==> config.mk <==
export PLATFORM = ihp-sg13g2
export DESIGN_NAME = pixel_write_fifo_flat
export DESIGN_NICKNAME = d
export VERILOG_FILES = /design/src/rtl/pixel_write_fifo_if.sv /design/src/rtl/pixel_write_fifo.sv /design/src/flat_wrapper.sv
export SDC_FILE = /design/constraint.sdc
export NUM_CORES = 1
export LEC_CHECK = 0
export BUFFER_PORTS_ARGS = -buffer_cell sg13g2_buf_2
export CORE_AREA = 24 24 191 194
export DETAILED_ROUTE_END_ITERATION = 16
export DIE_AREA = 0 0 215 218
export GPL_TIMING_DRIVEN = 0
export PLACE_DENSITY = 0.8
export SLEW_MARGIN = 15
export SYNTH_ARGS = -nofsm -noshare
export SYNTH_HDL_FRONTEND = slang
export SYNTH_SLANG_ARGS = --single-unit
==> constraint.sdc <==
create_clock -name CLOCK_50 -period 1.95 [get_ports CLOCK_50]
set_input_delay 0.39 -clock CLOCK_50 [delete_from_list [all_inputs] [get_ports CLOCK_50]]
set_output_delay 0.39 -clock CLOCK_50 [all_outputs]
set_load 0.05 [all_outputs]
==> src/rtl/pixel_write_fifo_if.sv <==
// ---------------------------------------------------------------------------
// pixel_write_fifo_if
//
// Purpose: groups the pixel-source side and the framebuffer side of the
// pixel write FIFO into one bundle. Signal names follow the display-stage
// and framebuffer naming used by the surrounding system.
//
// Handshake semantics:
//   - Pixel side: plot is a single-cycle valid strobe with no ready. Every
//     edge with plot=1 offers exactly one pixel. The pixel is either stored
//     or dropped, and any drop is reported through the sticky overflow or
//     clipped flag.
//   - Framebuffer side: mem_ready=1 means the framebuffer takes a write at
//     the next edge. Each mem_we=1 cycle carries exactly one pixel on
//     mem_addr and mem_data.
//
// Signals:
//   VGA_X, VGA_Y, VGA_COLOR  pixel column, row and colour from the display stage
//   plot                     pixel-valid strobe
//   flush                    synchronous FIFO clear
//   mem_ready                framebuffer can accept a write
//   mem_addr, mem_data       registered framebuffer address and colour
//   mem_we                   registered write strobe, one cycle per pixel
//   fill                     current FIFO occupancy
//   overflow, clipped        sticky drop flags
//
// Modports:
//   slave   the FIFO itself
//   master  whatever drives pixels in and observes the framebuffer side
// ---------------------------------------------------------------------------
interface pixel_write_fifo_if;
  logic [7:0]  VGA_X;
  logic [6:0]  VGA_Y;
  logic [2:0]  VGA_COLOR;
  logic        plot;
  logic        flush;
  logic        mem_ready;
  logic [14:0] mem_addr;
  logic [2:0]  mem_data;
  logic        mem_we;
  logic [6:0]  fill;
  logic        overflow;
  logic        clipped;

  modport slave (
    input  VGA_X, VGA_Y, VGA_COLOR, plot, flush, mem_ready,
    output mem_addr, mem_data, mem_we, fill, overflow, clipped
  );

  modport master (
    output VGA_X, VGA_Y, VGA_COLOR, plot, flush, mem_ready,
    input  mem_addr, mem_data, mem_we, fill, overflow, clipped
  );
endinterface

==> src/rtl/pixel_write_fifo.sv <==
// ---------------------------------------------------------------------------
// pixel_write_fifo
//
// Purpose: decouples a pixel producer from a framebuffer write port that can
// stall. On-screen pixels are queued in order. They are drained at most one
// per cycle, converted to a linear framebuffer address y*SCR_W + x, and
// presented on registered write outputs.
//
// Behaviour summary:
//   - Off-screen pixels are dropped and set the sticky clipped flag.
//   - In-range pixels that arrive while the FIFO is full are dropped and set
//     the sticky overflow flag. A full FIFO still has space when a pop happens
//     on the same edge.
//   - flush empties the FIFO, clears both flags, suppresses the write strobe
//     and ignores plot for that cycle.
//   - There is no bypass path. A pixel is stored at one edge and can leave
//     the FIFO no earlier than the following edge.
//
// Parameters:
//   DEPTH  FIFO entries (power of two, 2..64)
//   SCR_W  screen width in pixels
//   SCR_H  screen height in pixels
//
// Ports:
//   CLOCK_50  system clock; all state changes on its rising edge
//   resetn    asynchronous active-low reset
//   bus       pixel and framebuffer signals (slave side of pixel_write_fifo_if)
// ---------------------------------------------------------------------------
module pixel_write_fifo #(
  parameter int DEPTH = 8,
  parameter int SCR_W = 160,
  parameter int SCR_H = 120
) (
  input  logic              CLOCK_50,
  input  logic              resetn,
  pixel_write_fifo_if.slave bus
);

  localparam int          AW      = $clog2(DEPTH);
  localparam logic [6:0]  DEPTH_L = 7'(DEPTH);
  localparam int unsigned SCR_W_U = SCR_W;
  localparam int unsigned SCR_H_U = SCR_H;

  typedef struct packed {
    logic [7:0] x;
    logic [6:0] y;
    logic [2:0] color;
  } pixel_t;

  // Storage and pointers
  pixel_t        mem_q [DEPTH];
  logic [AW-1:0] wr_ptr_q, wr_ptr_d;
  logic [AW-1:0] rd_ptr_q, rd_ptr_d;
  logic [6:0]    fill_q, fill_d;

  // Output registers and sticky flags
  logic [14:0]   mem_addr_q, mem_addr_d;
  logic [2:0]    mem_data_q, mem_data_d;
  logic          mem_we_q, mem_we_d;
  logic          overflow_q, overflow_d;
  logic          clipped_q, clipped_d;

  // Per-cycle decisions
  logic          in_range;
  logic          pop;
  logic          space;
  logic          push;
  logic          clip_set;
  logic          ovf_set;
  pixel_t        in_px;
  pixel_t        head_px;
  logic [14:0]   head_addr;

  assign in_px = '{x: bus.VGA_X, y: bus.VGA_Y, color: bus.VGA_COLOR};

  // Zero-extend before comparing so that coordinates at or beyond the
  // screen edge are detected for any SCR_W/SCR_H.
  assign in_range = (32'(bus.VGA_X) < SCR_W_U) && (32'(bus.VGA_Y) < SCR_H_U);

  // The pop decision is made first because a pop frees a slot for a push on
  // the same edge. This lets a full FIFO keep streaming at one pixel per
  // cycle.
  assign pop      = !bus.flush && (fill_q != 7'd0) && bus.mem_ready;
  assign space    = (fill_q < DEPTH_L) || pop;
  assign push     = bus.plot && !bus.flush && in_range && space;
  assign clip_set = bus.plot && !bus.flush && !in_range;
  assign ovf_set  = bus.plot && !bus.flush && in_range && !space;

  // Linear framebuffer address of the head entry. The multiply is 15 bits
  // wide, which holds the full range y*SCR_W + x for the screen sizes this
  // block is used with.
  assign head_px   = mem_q[rd_ptr_q];
  assign head_addr = 15'(head_px.y) * 15'(SCR_W) + 15'(head_px.x);

  // Next-state logic
  always_comb begin
    wr_ptr_d   = wr_ptr_q;
    rd_ptr_d   = rd_ptr_q;
    fill_d     = fill_q;
    mem_addr_d = mem_addr_q;
    mem_data_d = mem_data_q;
    mem_we_d   = 1'b0;
    overflow_d = overflow_q | ovf_set;
    clipped_d  = clipped_q | clip_set;

    if (bus.flush) begin
      wr_ptr_d   = '0;
      rd_ptr_d   = '0;
      fill_d     = 7'd0;
      overflow_d = 1'b0;
      clipped_d  = 1'b0;
    end else begin
      // Pointers are AW bits wide, so they wrap modulo DEPTH on their own.
      if (push) begin
        wr_ptr_d = wr_ptr_q + AW'(1);
      end
      if (pop) begin
        rd_ptr_d   = rd_ptr_q + AW'(1);
        mem_addr_d = head_addr;
        mem_data_d = head_px.color;
        mem_we_d   = 1'b1;
      end
      unique case ({push, pop})
        2'b10:   fill_d = fill_q + 7'd1;
        2'b01:   fill_d = fill_q - 7'd1;
        default: fill_d = fill_q;
      endcase
    end
  end

  // Control and output registers
  always_ff @(posedge CLOCK_50 or negedge resetn) begin
    if (!resetn) begin
      wr_ptr_q   <= '0;
      rd_ptr_q   <= '0;
      fill_q     <= 7'd0;
      mem_addr_q <= 15'd0;
      mem_data_q <= 3'd0;
      mem_we_q   <= 1'b0;
      overflow_q <= 1'b0;
      clipped_q  <= 1'b0;
    end else begin
      wr_ptr_q   <= wr_ptr_d;
      rd_ptr_q   <= rd_ptr_d;
      fill_q     <= fill_d;
      mem_addr_q <= mem_addr_d;
      mem_data_q <= mem_data_d;
      mem_we_q   <= mem_we_d;
      overflow_q <= overflow_d;
      clipped_q  <= clipped_d;
    end
  end

  // The storage array has no reset. Its contents are only read when fill_q
  // shows them to be valid, so stale data is never written out.
  always_ff @(posedge CLOCK_50) begin
    if (push) begin
      mem_q[wr_ptr_q] <= in_px;
    end
  end

  assign bus.mem_addr = mem_addr_q;
  assign bus.mem_data = mem_data_q;
  assign bus.mem_we   = mem_we_q;
  assign bus.fill     = fill_q;
  assign bus.overflow = overflow_q;
  assign bus.clipped  = clipped_q;

endmodule

==> src/flat_wrapper.sv <==
// flat-port wrapper written by rule: the top's interface ports become plain ports
module pixel_write_fifo_flat 
#(
  parameter int DEPTH = 8,
  parameter int SCR_W = 160,
  parameter int SCR_H = 120
)
  (CLOCK_50, resetn, bus_VGA_X, bus_VGA_Y, bus_VGA_COLOR, bus_plot, bus_flush, bus_mem_ready, bus_mem_addr, bus_mem_data, bus_mem_we, bus_fill, bus_overflow, bus_clipped);
  pixel_write_fifo_if bus_i ();
  input  logic CLOCK_50;
  input  logic resetn;
  input wire logic [$bits(bus_i.VGA_X)-1:0] bus_VGA_X;
  input wire logic [$bits(bus_i.VGA_Y)-1:0] bus_VGA_Y;
  input wire logic [$bits(bus_i.VGA_COLOR)-1:0] bus_VGA_COLOR;
  input wire logic [$bits(bus_i.plot)-1:0] bus_plot;
  input wire logic [$bits(bus_i.flush)-1:0] bus_flush;
  input wire logic [$bits(bus_i.mem_ready)-1:0] bus_mem_ready;
  output wire logic [$bits(bus_i.mem_addr)-1:0] bus_mem_addr;
  output wire logic [$bits(bus_i.mem_data)-1:0] bus_mem_data;
  output wire logic [$bits(bus_i.mem_we)-1:0] bus_mem_we;
  output wire logic [$bits(bus_i.fill)-1:0] bus_fill;
  output wire logic [$bits(bus_i.overflow)-1:0] bus_overflow;
  output wire logic [$bits(bus_i.clipped)-1:0] bus_clipped;
  assign bus_i.VGA_X = bus_VGA_X;
  assign bus_i.VGA_Y = bus_VGA_Y;
  assign bus_i.VGA_COLOR = bus_VGA_COLOR;
  assign bus_i.plot = bus_plot;
  assign bus_i.flush = bus_flush;
  assign bus_i.mem_ready = bus_mem_ready;
  assign bus_mem_addr = bus_i.mem_addr;
  assign bus_mem_data = bus_i.mem_data;
  assign bus_mem_we = bus_i.mem_we;
  assign bus_fill = bus_i.fill;
  assign bus_overflow = bus_i.overflow;
  assign bus_clipped = bus_i.clipped;
  pixel_write_fifo #(.DEPTH(DEPTH), .SCR_W(SCR_W), .SCR_H(SCR_H)) u_core (.CLOCK_50(CLOCK_50), .resetn(resetn), .bus(bus_i));
endmodule
==> summary.md, run 1 <==
| Metric | Value |
|---|---|
| Outcome | finished, violations left |
| Failing checks | fanout limit |
| Largest net degree at the start of global routing | 17 |
| Total grt overflow | 0 |
| Post-synthesis cell count | between 600 and 700 |
| Area of the mapped netlist | approximately 16000 um^2 |
| CTS Hold Bufs | 0 |
| Worst-path clk slew | approximately 0.03 ns |
| Setup-failing EPs final | 0 |
| Final Skew | approximately 0.0038 ns |
| Comb power frac | a little over a third |
| Sw Share | around a quarter |
| IO buf count | 32 |
| Top-count cell post-synth | dfrbpq_1 |
| Core box area | between 20000 and 30000 um^2 |
| Routability cong. | just under 0.5 |
| HPWL after detailed placement | around 23 mm |
| Leakage | 624.4 nW |
| Worst path top cell family by delay | buffers and inverters |
| Via density | between 6 and 7 |
| PwrDens | 745.7 nW/um^2 |
| Worst IR drop on VDD | 9.597 mV |
| Cell taking the most area after synthesis | dfrbpq_1 |
| CTS root buf | buf_8 |
| Crit-path max FO | 8 |
| Nets | around 1000 |
| Number of top-level pins | 51 |
| Worst hold slack | around 0.22 ns |
| Main synth FF type | dfrbpq_1 |
| Crit-path cells | buf_8 > buf_8 > buf_4 > mux4_1 > mux2_2 > buf_8 > buf_4 > or2_1 > a21oi_1 > o21ai_1 > a221oi_1 > buf_2 > a21o_1 > o21ai_1 |
| Layout area overhead | 26.00% |
| CP Launch Type | register |
| Flop pwr share | between 30% and 40% |
| CP Data Arrival Time | ~2.2 ns |
| Synth top area share | between 50% and 60% |
| CTS Buffer Depth | 3 |
| Number of diodes | 0 |
| Antenna violations before repair | 0 |
| Final number of hold-violating endpoints | 0 |
| TritonCTS Buffers | between 40 and 50 |
| Slew margin rel. | between 80% and 90% |
| Worst path most repeated cell | buf_8 |
| Pins over their fanout limit | 1 |
| # H-tree levels | 5 |
| Syn. warnings | 1 |
| Final Max Slew Viols | 0 |
| Critical Path RT | approximately 2.2 ns |
| Final cycle utilization of the critical path | 99.20% |
| Number of global-route vias before repair | between 6000 and 7000 |
| Largest cells by area after synthesis | dfrbpq_1 (53%), mux2_1 (18%), mux4_1 (8.4%), buf_4 (1.7%), o21ai_1 (1.7%) |
| Vias | roughly 6500 |
| DRT iter0 DRCs | ~350 |
| Max stage delay on crit path | between 0.2 and 0.25 ns |
| Netlist cell types | 38 |
| Commonest cells in the netlist | dfrbpq_1 (178), mux2_1 (158), mux4_1 (36) |
| DRC | 0 |
| Drt first pass iters | 4 |
| Fmax | slightly above 500 MHz |
| Worst skew pair latency | about 0.37 ns |
| Crit path buf inv count | 6 |
| Sequential fraction of the synthesis area | roughly 53% |
| Wirelength per Cell | 32.43 um |
| Hold Crit Class | in -> reg |
| FP Rows | 44 |
| Clk pwr share | between 20% and 30% |
| P_int | between 10 and 15 mW |
| Slowest-stage cell, CP | dfrbpq_2 |
| Starting Density | approximately three fifths |
| Global-route wire length before repair | roughly 48 mm |
| Max-capacitance violation count | 0 |
| Die area | 46870 um^2 |
| Syn_area_per_cell | about 23 um^2 |
| CTS Sinks | about 180 |
| Well Taps | 0 |
| Crit path kind | reg -> reg |
| CTS tree | built |
| Share of layout cells above drive strength 1 | between 10% and 20% |
| Total GRT Usage | ~9.1% |
| Overall power | 15.36 mW |
| Tightest Pin Transition | between 0.4 and 0.5 ns |
| Worst Setup End Kind | register |
| Final wirelength | between 30 and 40 mm |
| RSZ-0062 raised after global routing | true |
| Chip height | approximately 220 um |
| Switching Power | between 4 and 5 mW |
| Die width | between 200 and 250 um |
| Final Critical Period | ~1.9 ns |
| Routed Antenna Nets | 0 |
| Register bit total from synthesis | 178 |
## cell type report
| class | instances | area (um^2) |
|---|---|---|
| repair buffers | 126 | 1582 |
| fillers | 1071 | 7103 |
| multi-input cells | 429 | 6626 |
| plain buffers | 67 | 948.9 |
| clock buffers | 49 | 1504 |
| clock inverters | 14 | 76.20 |
| tie cells | 144 | 1045 |
| inverters | 16 | 92.53 |
| flip-flops and latches | 178 | 8724 |
## state kept, by name, indices dropped and copies added (netlist names)
register / count
u_core.mem_q: 144
u_core.bus.mem_addr: 15
u_core.bus.fill: 7
u_core.bus.mem_data: 3
u_core.rd_ptr_q: 3
u_core.wr_ptr_q: 3
u_core.bus.clipped: 1
u_core.bus.mem_we: 1
u_core.bus.overflow: 1
## per-layer routing
layer | vias to the layer above | wire length, um | global-route usage, %
Metal1 | 3160 | - | -
Metal2 | 3062 | 17910 | 23.82
Metal3 | 266 | 13380 | 13.60
Metal4 | 0 | 1884 | 0.1676
Metal5 | - | 0 | 0
## worst reg2reg max path, delay by kind of cell (launching register included)
| family | cells | stage delay, ns |
|---|---|---|
| buffers and inverters | 6 | 0.61 |
| AO/OA/AOI/OAI | 5 | 0.55 |
| multiplexers | 2 | 0.31 |
| flip-flops | 1 | 0.21 |
| AND/OR/NAND/NOR | 1 | 0.13 |
## cells in the final DEF, fill, tap and decap left out, drive strengths merged, types with 15 or more instances in the layout
cell type / synthesis / routed
nand2: 32 / 32
nor2b: 20 / 20
o21ai: 30 / 30
xnor2: 15 / 15
tiehi: 1 / 144
dfrbpq: 178 / 178
nor2: 25 / 25
buf: 72 / 242
a21oi: 25 / 25
mux4: 36 / 36
inv: 16 / 30
mux2: 161 / 161
## through the flow
step           instance area, um^2  utilization (%)  setup TNS, ns  setup WS [ns]  cells
2_1_floorplan                17390                -              0         0.1860    839
3_3_place_gp                 17680            63.81         -7.322        -0.1488    871
3_5_place_dp                 18070            65.22         -88.08        -0.9113    925
4_1_cts                      20090            72.52     -0.0002649     -0.0002649   1001
5_1_grt                      20600            74.36        -0.4360        -0.1062   1023
6_report                     20600            74.36              0        0.01566   1023
## logic make-up after synthesis
family	count (synthesis)	synth area share [%]
AOI/OAI and AO/OA	74	4.549
xor gates and xnor gates	19	1.687
buffers and inverters	88	6.315
DFF	178	53.34
muxes	197	26.29
other	1	0.04440
and+or+nand+nor	139	7.769
## repair_timing
action,CTS,global route
gates resized for setup,76,44
pin swaps,12,25
cloned,0,0
endpoints found under the setup margin,106,81
setup buffers,13,29
## path summary, 6_finish.rpt
path	startpoint	end	slack, ns	cells past startpoint
hold / removal	bus_VGA_X[6]	u_core.mem_q[1][16]	0.22	2
min in group asynchronous	resetn	u_core.bus.mem_we	0.54	2
setup reg to reg	u_core.rd_ptr_q[2]	u_core.bus.mem_addr[12]	0.02	14
max in group asynchronous	resetn	u_core.bus.clipped	0.60	5
setup / recovery	u_core.rd_ptr_q[2]	u_core.bus.mem_addr[12]	0.02	14
hold reg to reg	u_core.bus.mem_addr[5]	u_core.bus.mem_addr[5]	0.29	2
## power groups by stage
stage | sequential (mW) | combinational (mW) | clock, mW
after global routing | 6.12 | 5.98 | 3.84
after floorplan | 6.37 | 3.33 | 0
after detailed placement | 6.10 | 4.60 | 0
after global placement | 6.06 | 4.37 | 0
after CTS | 6.06 | 5.01 | 3.67
final | 6.07 | 5.63 | 3.66
Power figures use the tool's default switching activity.
==> inputs of run 2 (changes only) <==
Settings changed: MAX_ROUTING_LAYER from default to Metal4.
==> run 2 against run 1 <==
The flow finishes with violations (fanout limit, setup timing). Global-route usage up 3.5 points. Via count up 0.79%. Total power down 0.60%. Register-to-register slack worse by 0.05 ns. Critical endpoint unchanged. Setup slack worse by 0.045 ns.
==> summary.md, run 2 (synthesis results as in run 1) <==
| Metric | Value |
|---|---|
| Outcome | finished, violations left |
| Failing checks | fanout limit, setup timing |
| Crit-path max FO | 8 |
| Hold Crit Class | in -> reg |
| IO buf count | 32 |
| Global-route wire length before repair | 48.59 mm |
| Worst skew pair latency | 0.38 ns |
| Number of diodes | 0 |
| Slowest-stage cell, CP | dfrbpq_2 |
| CTS tree | built |
| CP Data Arrival Time | ~2.2 ns |
| Max reg flops | between 100 and 150 |
| Slew margin rel. | 83.21% |
| Worst path most repeated cell | buf_8 |
| Routed Antenna Nets | 0 |
| Die width | ~220 um |
| Final Skew | a little over 0.005 ns |
| Antenna violations before repair | 0 |
| CTS Sinks | roughly 180 |
| Layout area overhead | 25.54% |
| # H-tree levels | 5 |
| Pins over their fanout limit | 1 |
| CTS root buf | buf_8 |
| CTS Buffer Depth | 3 |
| Core box area | 27700 um^2 |
| Biggest register | u_core.mem_q |
| Post-route setup slack | -0.02962 ns |
| Worst hold slack | roughly 0.21 ns |
| FP Rows | 44 |
| Share of layout cells above drive strength 1 | roughly a fifth |
| CP Launch Type | register |
| Vias | around 6500 |
| Final number of hold-violating endpoints | 0 |
| Fmax | about 510 MHz |
| Crit path kind | reg -> reg |
| Number of top-level pins | a little over 50 |
| Die area | approximately 47000 um^2 |
| RSZ-0062 raised after global routing | true |
| Most frequent cells in the layout | dfrbpq_1 (176), mux2_1 (155), tiehi (144), buf_1 (70), buf_2 (56) |
| Chip height | between 200 and 250 um |
| CTS Hold Bufs | 0 |
| Routability cong. | 0.5935 |
| Nets | 1029 |
| Via density | ~6.4 |
| Crit-path cells | buf_8 > buf_8 > buf_4 > mux4_1 > mux2_2 > buf_8 > buf_4 > or2_1 > a21oi_1 > o21ai_1 > a221oi_1 > buf_2 > a21o_1 > o21ai_1 |
| Final cycle utilization of the critical path | 101.5% |
| Total grt overflow | 0 |
| PwrDens | about 740 nW/um^2 |
| Total GRT Usage | about an eighth |
| Final Max Slew Viols | 0 |
| DRC | 0 |
| Drt first pass iters | 4 |
| Max stage delay on crit path | roughly 0.21 ns |
| DRT iter0 DRCs | about 370 |
| Fillcell total | 1080 |
| Worst Setup End Kind | register |
| Max-capacitance violation count | 0 |
| Commonest non-fill, non-tap cell in the layout | dfrbpq_1 |
| Leakage | between 600 and 700 nW |
| Crit path buf inv count | 6 |
| Setup-failing EPs final | 3 |
| Largest net degree at the start of global routing | 17 |
| Well Taps | 0 |
| Worst-path clk slew | approximately 0.03 ns |
| Final wirelength | roughly 33 mm |
| Worst IR drop on VDD | 9.618 mV |
| Critical Path RT | ~2.2 ns |
| Setup_tns | -0.04744 ns |
| Final Critical Period | ~2 ns |
| HPWL after detailed placement | approximately 23 mm |
| Number of global-route vias before repair | 6524 |
| Starting Density | between 50% and 60% |
| TritonCTS Buffers | slightly below 50 |
| Tightest Pin Transition | ~0.42 ns |
| Worst path top cell family by delay | buffers and inverters |
| Wirelength per Cell | between 30 and 40 um |
==> run 2: changes by cell type in the layout (fill, tap and decap cells not counted), sizes merged <==
| cell | before | now |
|---|---|---|
| buf | 242 | 237 |
==> run 2: final cells by class <==
class | instances | area [um^2] | share of cell area, %
buffer | 66 | 903.6 | 4.403
inverter | 16 | 92.53 | 0.4509
timing repair buffer | 122 | 1551 | 7.559
clock inverter | 14 | 76.20 | 0.3713
clock buffer | 49 | 1504 | 7.329
multi-input combinational | 429 | 6626 | 32.29
tie | 144 | 1045 | 5.092
sequential | 178 | 8724 | 42.51
==> run 2: layer usage <==
layer	wire length [um]	GRT usage, %	up-vias
Metal1	-	-	3155
Metal2	18040	23.79	3085
Metal3	13260	13.60	299
Metal4	1900	0.1676	0
Metal5	0	-	-
==> run 2: final timing paths <==
kind | to | startpoint | cells past startpoint | slack [ns]
min in group asynchronous | u_core.bus.mem_we | resetn | 2 | 0.55
worst min register to register | u_core.bus.mem_addr[5] | u_core.bus.mem_addr[5] | 2 | 0.29
worst min-delay path | u_core.mem_q[1][16] | bus_VGA_X[6] | 2 | 0.21
worst max-delay path | u_core.bus.mem_addr[12] | u_core.rd_ptr_q[2] | 14 | -0.03
max in group asynchronous | u_core.bus.fill[3] | resetn | 5 | 0.61
worst max register to register | u_core.bus.mem_addr[12] | u_core.rd_ptr_q[2] | 14 | -0.03
==> run 2: timing repair <==
item	CTS	global route
setup buffers	13	24
pin swaps	12	26
gates resized for setup	76	43
setup endpoints to repair	106	81
==> run 2: power breakdown <==
| part | switching, mW | total, mW | internal [mW] |
|---|---|---|---|
| registers | 0.245 | 6.07 | 5.83 |
| logic | 2.58 | 5.53 | 2.95 |
| clock network | 1.21 | 3.66 | 2.46 |
| total | 4.03 | 15.3 | 11.2 |
==> run 2: metrics by stage <==
step	power, mW	worst slack (ns)	std cells	cell area, um^2	utilization (%)
6_report	15.27	-0.02962	1018	20520	74.08
5_1_grt	15.83	-0.08885	1018	20520	74.08
4_1_cts	14.74	-0.0002649	1001	20090	72.52
3_5_place_dp	10.70	-0.9113	925	18070	65.22
3_3_place_gp	10.43	-0.1488	871	17680	63.81
2_1_floorplan	9.700	0.1860	839	17390	-
==> inputs of run 3 (changes only) <==
Settings changed: TNS_END_PERCENT from default to 1.
==> run 3 against run 2 <==
The run still ends with fanout limit, setup timing unresolved. Maximum frequency up 1.4%. Via count down 2.8%. Critical path type unchanged. Non-clock buffer count down 14. Critical path depth unchanged. Die area unchanged. Clock power about the same. Sequential share of layout area up 0.46 points. Combinational power down 6.1%.
==> summary.md, run 3 (synthesis results as in run 1) <==
| Metric | Value |
|---|---|
| Outcome | finished, violations left |
| RSZ-0062 raised after global routing | true |
| # H-tree levels | 5 |
| Critical Path RT | ~2.2 ns |
| Cell Count Post-Placement | about 900 |
| Worst IR drop on VDD | ~12 mV |
| Routed Antenna Nets | 0 |
| Core box area | around 28000 um^2 |
| Biggest register | u_core.mem_q |
| Die width | about 220 um |
| FP Rows | 44 |
| HPWL after detailed placement | about 23 mm |
| Largest net degree at the start of global routing | 17 |
| Overall power | ~15 mW |
| Worst Setup EP | u_core.bus.mem_addr[13] |
| Crit path from | u_core.rd_ptr_q[2] |
| Chip height | 218 um |
| Routability cong. | just under 0.6 |
| Worst skew pair latency | 0.38 ns |
| R2R Setup Slk | -0.002 ns |
| Commonest non-fill, non-tap cell in the layout | dfrbpq_1 |
| Final Max Slew Viols | 0 |
| Design area | 20300 um^2 |
| DRT iter0 DRCs | approximately 290 |
| Layout area overhead | 24.18% |
| CTS root buf | buf_8 |
| Drt first pass iters | 4 |
| Antenna violations before repair | 0 |
| Vias | about 6400 |
| Crit path kind | reg -> reg |
| FF/Latch Area | about 8700 um^2 |
| Max reg flops | 144 |
| R2r startpoint | u_core.rd_ptr_q[2] |
| Metal2 Wirelength | roughly 18 mm |
| Well Taps | 0 |
| CTS Sinks | about 180 |
| R2R depth | 14 |
| Hold Crit Class | in -> reg |
| Failing checks | fanout limit, setup timing |
| Number of top-level pins | 51 |
| Most frequent cells in the layout | dfrbpq_1 (176), mux2_1 (157), tiehi (144), buf_8 (58), buf_1 (55) |
| DP Area | ~18000 um^2 |
| Worst hold slack | ~0.21 ns |
| PwrDens | ~730 nW/um^2 |
| Post-route setup slack | -0.001731 ns |
| Crit-path max FO | 8 |
| DRC | 0 |
| CTS Buffer Depth | 3 |
| Slew margin rel. | between 80% and 90% |
| TritonCTS Buffers | 49 |
| Metal4 wire len | roughly 1.4 mm |
| Worst-path clk slew | roughly 0.030 ns |
| Number of global-route vias before repair | 6512 |
| Multi-input gate area in the final layout | ~6600 um^2 |
| DR WL Metal3 | between 10 and 15 mm |
| IO buf count | 32 |
| R2R Path End | u_core.bus.mem_addr[13] |
| Final number of hold-violating endpoints | 0 |
| Via density | ~6.3 |
| Worst Setup End Kind | register |
| Final Critical Period | 1.952 ns |
| Fmax | 512.4 MHz |
| Setup-failing EPs final | 2 |
| CP Launch Type | register |
| Die area | 46870 um^2 |
| CTS Hold Bufs | 0 |
| Max-capacitance violation count | 0 |
| Nets | a little over 1000 |
| Number of diodes | 0 |
| Total grt overflow | 0 |
| Final cycle utilization of the critical path | 100.1% |
| Wirelength per Cell | between 30 and 40 um |
| Leakage | about 630 nW |
| Fin cells | around 1000 |
| Total GRT Usage | 12.55% |
| Global-route wire length before repair | 48.37 mm |
| Tightest Pin Transition | 0.4098 ns |
| Share of layout cells above drive strength 1 | approximately a fifth |
| Setup_tns | -0.002556 ns |
| CP Data Arrival Time | 2.20 ns |
| CTS tree | built |
| Starting Density | just under 60% |
| Fillcell total | about 1100 |
| Final Skew | around 0.0044 ns |
| Final wirelength | approximately 32 mm |
| Pins over their fanout limit | 1 |
## run 3: worst max-delay path, stage by stage (launching register included)
cell and delay (ns):
dfrbpq_2 0.21, buf_8 0.09, buf_8 0.07, buf_4 0.13, mux4_1 0.15, mux2_1 0.15
buf_8 0.09, buf_4 0.09, nor2b_1 0.10, nor2b_1 0.16, a221oi_1 0.11, a221oi_1 0.17
buf_2 0.13, a21o_1 0.11, nand3_1 0.07
## run 3: power by group
group / internal (mW) / switching [mW]
clock network: 2.46 / 1.20
logic: 2.76 / 2.43
registers: 5.83 / 0.244
## run 3: worst min-delay path by stage
| stage | start | endpoint | slack (ns) | cells past startpoint |
|---|---|---|---|---|
| finish | bus_VGA_X[6] | u_core.mem_q[1][16] | 0.21 | 2 |
| global route | bus_VGA_X[6] | u_core.mem_q[1][16] | 0.19 | 2 |
| CTS | bus_plot | u_core.bus.clipped | 0.19 | 3 |
| global placement | u_core.bus.mem_addr[7] | u_core.bus.mem_addr[7] | 0.27 | 2 |
| floorplan | u_core.mem_q[3][15] | u_core.mem_q[3][15] | 0.30 | 1 |
| detailed placement | u_core.bus.mem_addr[5] | u_core.bus.mem_addr[5] | 0.28 | 2 |
## run 3: area by class of cell
class	count	share of cell area (%)
clock inverters	14	0.3754
plain buffers	70	4.710
clock buffers	49	7.409
tie cells	144	5.148
multi-input cells	429	32.57
repair buffers	104	6.346
inverters	16	0.4737
flip-flops and latches	178	42.97
## run 3: per-stage QoR
stage / utilization (%) / setup slack (ns)
final: 73.28 / -0.001731
after global routing: 73.28 / -0.1181
after CTS: 72.24 / -0.01179
after detailed placement: 65.22 / -0.9113
after global placement: 63.81 / -0.1488
after floorplan: - / 0.1860
## run 3: repair_timing
item                       4_1_cts  5_1_grt
resized for setup               68       34
setup endpoints to repair      106       82
setup buffers                   11        7
pin swaps                        8       17
## run 3: layer usage
layer   vias to the layer above  GRT usage (%)  share of wire (%)
Metal1                     3127              -                  -
Metal2                     3019          23.50                 54
Metal3                      212          13.69                 41
Metal4                        0         0.1676                4.3
Metal5                        -              -                  0
